[src/rtl/clint_pkg.sv]
// Shared encodings for the core-local interrupt sequencer: instruction
// patterns, CSR addresses, cause codes, FSM states and mstatus helpers.
package clint_pkg;

  localparam logic [31:0] INST_ECALL  = 32'h0000_0073;
  localparam logic [31:0] INST_EBREAK = 32'h0010_0073;
  localparam logic [31:0] INST_MRET   = 32'h3020_0073;

  localparam logic [11:0] CSR_MSTATUS = 12'h300;
  localparam logic [11:0] CSR_MEPC    = 12'h341;
  localparam logic [11:0] CSR_MCAUSE  = 12'h342;

  localparam logic [31:0] CAUSE_ECALL    = 32'd11;
  localparam logic [31:0] CAUSE_EBREAK   = 32'd3;
  localparam logic [31:0] CAUSE_INT_BASE = 32'h8000_0010;

  localparam logic [2:0] S_IDLE      = 3'd0;
  localparam logic [2:0] S_W_MEPC    = 3'd1;
  localparam logic [2:0] S_W_MSTATUS = 3'd2;
  localparam logic [2:0] S_W_MCAUSE  = 3'd3;
  localparam logic [2:0] S_W_MRET    = 3'd4;
  localparam logic [2:0] S_ASSERT    = 3'd5;

  // Trap entry: stash MIE into MPIE and mask further interrupts.
  function automatic logic [31:0] mstatus_enter(input logic [31:0] m);
    logic [31:0] r;
    r    = m;
    r[7] = m[3];
    r[3] = 1'b0;
    return r;
  endfunction

  // Trap return: restore MIE from MPIE and set MPIE.
  function automatic logic [31:0] mstatus_mret(input logic [31:0] m);
    logic [31:0] r;
    r    = m;
    r[3] = m[7];
    r[7] = 1'b1;
    return r;
  endfunction

endpackage

[src/rtl/clint.sv]
// Core-local interrupt/exception sequencer: holds the pipeline, writes
// mepc/mstatus/mcause, then redirects. Optional CLINT_EBREAK_EN makes ebreak trap.
module clint
  import clint_pkg::*;
#(
  parameter int INT_W = 8
) (
  input  logic             clk,
  input  logic             rst,
  input  logic [INT_W-1:0] int_flag_i,
  input  logic [31:0]      inst_i,
  input  logic [31:0]      inst_addr_i,
  input  logic             jump_flag_i,
  input  logic [31:0]      jump_addr_i,
  input  logic             div_started_i,
  input  logic [31:0]      csr_mtvec_i,
  input  logic [31:0]      csr_mepc_i,
  input  logic [31:0]      csr_mstatus_i,
  input  logic             global_int_en_i,
  output logic             hold_flag_o,
  output logic             we_o,
  output logic [11:0]      waddr_o,
  output logic [31:0]      data_o,
  output logic             int_assert_o,
  output logic [31:0]      int_addr_o
);

`ifdef CLINT_EBREAK_EN
  localparam logic EBREAK_EN = 1'b1;
`else
  localparam logic EBREAK_EN = 1'b0;
`endif

  logic [2:0]  state_q, state_d;
  logic [31:0] cause_q, cause_d;
  logic        we_q, we_d;
  logic [11:0] waddr_q, waddr_d;
  logic [31:0] data_q, data_d;
  logic        assert_q, assert_d;
  logic [31:0] addr_q, addr_d;

  logic        is_ecall;
  logic        is_ebreak;
  logic        sync_det;
  logic        int_det;
  logic        mret_det;
  logic        idle;
  logic [31:0] int_idx;

  assign is_ecall  = (inst_i == INST_ECALL);
  assign is_ebreak = EBREAK_EN && (inst_i == INST_EBREAK);
  assign sync_det  = (is_ecall || is_ebreak) && !jump_flag_i;
  assign int_det   = (|int_flag_i) && csr_mstatus_i[3] && global_int_en_i && !div_started_i;
  assign mret_det  = (inst_i == INST_MRET) && !jump_flag_i;
  assign idle      = (state_q == S_IDLE);

  // Descending scan so the lowest set line wins.
  always_comb begin
    int_idx = 32'd0;
    for (int i = INT_W - 1; i >= 0; i--) begin
      if (int_flag_i[i]) int_idx = 32'(i);
    end
  end

  assign hold_flag_o = !rst && (!idle || sync_det || int_det || mret_det);

  // Output registers carry the write for the state being entered, so each
  // state's cycle is exactly the cycle its CSR write is visible.
  always_comb begin
    state_d  = state_q;
    cause_d  = cause_q;
    we_d     = 1'b0;
    waddr_d  = 12'h000;
    data_d   = 32'h0;
    assert_d = 1'b0;
    addr_d   = 32'h0;
    case (state_q)
      S_IDLE: begin
        if (sync_det) begin
          state_d = S_W_MEPC;
          cause_d = is_ecall ? CAUSE_ECALL : CAUSE_EBREAK;
          we_d    = 1'b1;
          waddr_d = CSR_MEPC;
          data_d  = inst_addr_i;
        end else if (int_det) begin
          state_d = S_W_MEPC;
          cause_d = CAUSE_INT_BASE + int_idx;
          we_d    = 1'b1;
          waddr_d = CSR_MEPC;
          data_d  = jump_flag_i ? jump_addr_i : inst_addr_i;
        end else if (mret_det) begin
          state_d = S_W_MRET;
          we_d    = 1'b1;
          waddr_d = CSR_MSTATUS;
          data_d  = mstatus_mret(csr_mstatus_i);
        end
      end
      S_W_MEPC: begin
        state_d = S_W_MSTATUS;
        we_d    = 1'b1;
        waddr_d = CSR_MSTATUS;
        data_d  = mstatus_enter(csr_mstatus_i);
      end
      S_W_MSTATUS: begin
        state_d = S_W_MCAUSE;
        we_d    = 1'b1;
        waddr_d = CSR_MCAUSE;
        data_d  = cause_q;
      end
      S_W_MCAUSE: begin
        state_d  = S_ASSERT;
        assert_d = 1'b1;
        addr_d   = csr_mtvec_i;
      end
      S_W_MRET: begin
        state_d  = S_ASSERT;
        assert_d = 1'b1;
        addr_d   = csr_mepc_i;
      end
      S_ASSERT: state_d = S_IDLE;
      default:  state_d = S_IDLE;
    endcase
  end

  always_ff @(posedge clk) begin
    if (rst) begin
      state_q  <= S_IDLE;
      cause_q  <= 32'h0;
      we_q     <= 1'b0;
      waddr_q  <= 12'h000;
      data_q   <= 32'h0;
      assert_q <= 1'b0;
      addr_q   <= 32'h0;
    end else begin
      state_q  <= state_d;
      cause_q  <= cause_d;
      we_q     <= we_d;
      waddr_q  <= waddr_d;
      data_q   <= data_d;
      assert_q <= assert_d;
      addr_q   <= addr_d;
    end
  end

  assign we_o         = we_q;
  assign waddr_o      = waddr_q;
  assign data_o       = data_q;
  assign int_assert_o = assert_q;
  assign int_addr_o   = addr_q;

endmodule

[config.mk]
export PLATFORM = ihp-sg13g2
export DESIGN_NAME = clint
export DESIGN_NICKNAME = d
export VERILOG_FILES = /design/src/rtl/clint_pkg.sv /design/src/rtl/clint.sv
export SDC_FILE = /design/constraint.sdc
export NUM_CORES = 1
export LEC_CHECK = 0
export BUFFER_PORTS_ARGS = -buffer_cell sg13g2_buf_2
export CORE_MARGIN = 25
export CORE_UTILIZATION = 50
export DETAILED_ROUTE_END_ITERATION = 10
export GPL_TIMING_DRIVEN = 0
export PLACE_DENSITY = 0.95
export SKIP_LAST_GASP = 1
export SLEW_MARGIN = 30
export SYNTH_ARGS = -nofsm -noshare
export SYNTH_HDL_FRONTEND = slang
export SYNTH_SLANG_ARGS = --single-unit
[constraint.sdc]
create_clock -name clk -period 2.43 [get_ports clk]
set_clock_uncertainty 0.1 [all_clocks]
set_input_delay 0.486 -clock clk [delete_from_list [all_inputs] [get_ports clk]]
set_output_delay 0.486 -clock clk [all_outputs]
set_load 0.02 [all_outputs]
==> results.sh <==
export IMPL_status="finished, violations left"
export IMPL_violations="fanout limit"
export IMPL_end_kind="output port"
export IMPL_vias_per_cell=5.38
export IMPL_fin_ws_ns=0.110
export IMPL_metal4_usage=0.00578
export IMPL_synth_common_cells="dfrbpq_1 (77), mux2_1 (54), nor2_1 (47)"
export IMPL_cts_buffers=17
export IMPL_power_leakage_nw=297
export IMPL_grt_busiest_layer="Metal2"
export IMPL_cts_buffer_depth=2
export IMPL_drv_fanout=1
export IMPL_placed_area_sq_mm=0.0112
export IMPL_dp_hpwl_um=23300
export IMPL_antenna_found_initial=0
export IMPL_ios=284
export IMPL_post_place_ws_ns=-0.193
export IMPL_regArea_sq_mm=0.00377
export IMPL_wl_um=26900
export IMPL_final_setup_viol_count=0
export IMPL_final_cell_area_sq_mm=0.0116
export IMPL_post_synth_mux_area_share=0.132
export IMPL_cap_violations=0
export IMPL_tap_cells=0
export IMPL_synth_compound_area_frac=0.110
export IMPL_dieArea_sq_mm=0.0308
export IMPL_hold_violations=0
export IMPL_hold_path_class="flip-flop to flip-flop"
export IMPL_fill_cells=668
export IMPL_synth_avg_cell_area_sq_um=16.5
export IMPL_clkTransAtPathRegs_ns=0.03
export IMPL_tightestPinTransition_ns=0.347
export IMPL_synth_warnings=1
export IMPL_clock_fmax_ghz=0.431
export IMPL_power_mw=2.86
export IMPL_groute_usage_overall=0.115
export IMPL_core_sq_mm=0.0151
export IMPL_synth_largest_area_cell="dfrbpq_1"
export IMPL_grt_pass1_wl_um=38100
export IMPL_cts_max_level=4
export IMPL_holdBufCountCts=0
export IMPL_syn_area_sq_mm=0.00787
export IMPL_synth_top_area_frac=0.479
export IMPL_ys_types=30
export IMPL_synthCells=477
export IMPL_globalRouteOverflowTotal=0
export IMPL_yosysSeqAreaShare=0.479
export IMPL_cts_sink_count=77
export IMPL_vias=4778
export IMPL_die_x_um=175
export IMPL_start_util=0.522
export IMPL_crit_path_start_kind="input pin"
export IMPL_slew_viol_final=0
export IMPL_drive_gt1_frac=0.347
export IMPL_fin_util=0.770
export IMPL_dr_pass1_iters=5
export IMPL_place_inst=867
export IMPL_fin_nets=1092
export IMPL_drt_wirelength_per_cell_um=30.3
export IMPL_drc_errors=0
export IMPL_synth_comb_area_leader="simple AND/OR/NAND/NOR gates"
export IMPL_synth_simple_area_share=0.198
export IMPL_path_max_fanout=8
export IMPL_fp_dieH_um=175
export IMPL_route_antenna_remaining_nets=0
export IMPL_grt_setup_unrepaired="false"
export IMPL_cts_root_buf="buf_4"
export IMPL_synth_area_leaders="dfrbpq_1 (48%), mux2_1 (12%), a22oi_1 (5.5%)"
export IMPL_row_count=32
export IMPL_grt_max_degree=17
export IMPL_grt_pass1_vias=4746
export IMPL_port_buffers=274
export IMPL_cp_data_required_time_ns=1.84
export IMPL_multi_input_area_sq_mm=0.00347
export IMPL_synth_xor_area_frac=0
export IMPL_tritoncts="built"
export IMPL_diodes=0
export IMPL_final_min_clock_period_ns=2.32
export IMPL_worstSetupPathType="input pin to output port"
export IMPL_peakVddDrop_v=0.00506
export IMPL_final_cells=888
export IMPL_ys_seq_elements=77
export IMPL_clkLatencyLatePin_ns=0.33
export IMPL_slew_headroom=0.862
export IMPL_place_gp_congestion=0.635
export IMPL_p_per_area_mw_per_mm2=246
export IMPL_synth_most_common_cell="dfrbpq_1"
export IMPL_cp_arrival_ns=1.73
export IMPL_dominantRegCellSynth="dfrbpq_1"
export IMPL_fin_crit_sh=0.955
export IMPL_syn_to_final_growth_pct=47.6
export IMPL_use_metal3=0.182
export IMPL_use_metal2=0.283
export IMPL_drtIter0Drc=382
[power breakdown]
part / internal [mW] / switching (mW)
Clock: 0.499 / 0.331
Combinational: 0.150 / 0.144
Sequential: 1.73 / 0.00303
Total: 2.38 / 0.478
[critical path, stage by stage]
cell and delay, ns:
buf_2 0.07, nor4_1 0.26, a21oi_2 0.18, buf_1 0.12
buf_1 0.16, nand2b_1 0.12, a21oi_1 0.15, nor2_1 0.07
buf_2 0.11
[final timing paths]
kind	from	to	slack, ns	cells past startpoint
worst max-delay path	int_flag_i[5]	hold_flag_o	0.11	9
worst max register to register	state_q[2]	data_o[28]	0.24	13
worst min register to register	cause_q[0]	cause_q[0]	0.21	2
worst min-delay path	cause_q[0]	cause_q[0]	0.21	2
[sequential cells by signal, summed over array words and instances (netlist names)]
name	flops
data_o	32
state_q	3
cause_q	5
int_assert_o	1
int_addr_o	32
waddr_o	4
[kinds of logic after synthesis]
group	count (synthesis)
buffers and inverters	84
AO/OA/AOI/OAI	84
multiplexers	57
other	2
flip-flops	77
AND/OR/NAND/NOR	173
[cell usage in the layout, fill, tap and decap left out, types with 13 or more instances in the layout]
master,instances
a22oi_1,40
buf_1,78
buf_2,276
buf_8,18
dfrbpq_1,77
inv_1,39
mux2_1,54
nand2_1,32
nand3_1,39
nand4_1,13
nor2_1,47
o21ai_1,32
tiehi,77
[through the flow]
| step | hold slack [ns] | TNS, ns |
|---|---|---|
| 6_report | 0.210 | 0 |
| 5_1_grt | 0.187 | 0 |
| 4_1_cts | 0.210 | 0 |
| 3_5_place_dp | 0.201 | -2.62 |
| 3_3_place_gp | 0.197 | 0 |
| 2_1_floorplan | 0.181 | 0 |
[area by class of cell]
| class | count | share of cell area |
|---|---|---|
| Buffer | 48 | 0.0364 |
| Tie cell | 84 | 0.0525 |
| Multi-Input combinational cell | 314 | 0.299 |
| Clock buffer | 17 | 0.0337 |
| Inverter | 36 | 0.0169 |
| Clock inverter | 3 | 0.00141 |
| Timing Repair Buffer | 309 | 0.236 |
| Sequential cell | 77 | 0.325 |
[repair_timing]
item / 4_1_cts / 5_1_grt
resized for setup: 0 / 1
setup buffers: 0 / 1
setup endpoints to repair: 0 / 17
[metal layers]
| metal | vias to the layer above | wire, um |
|---|---|---|
| Metal1 | 2464 | - |
| Metal2 | 2081 | 13300 |
| Metal3 | 229 | 12300 |
| Metal4 | 4 | 1360 |
| Metal5 | - | 4 |
(Power assumes the default switching activity.)
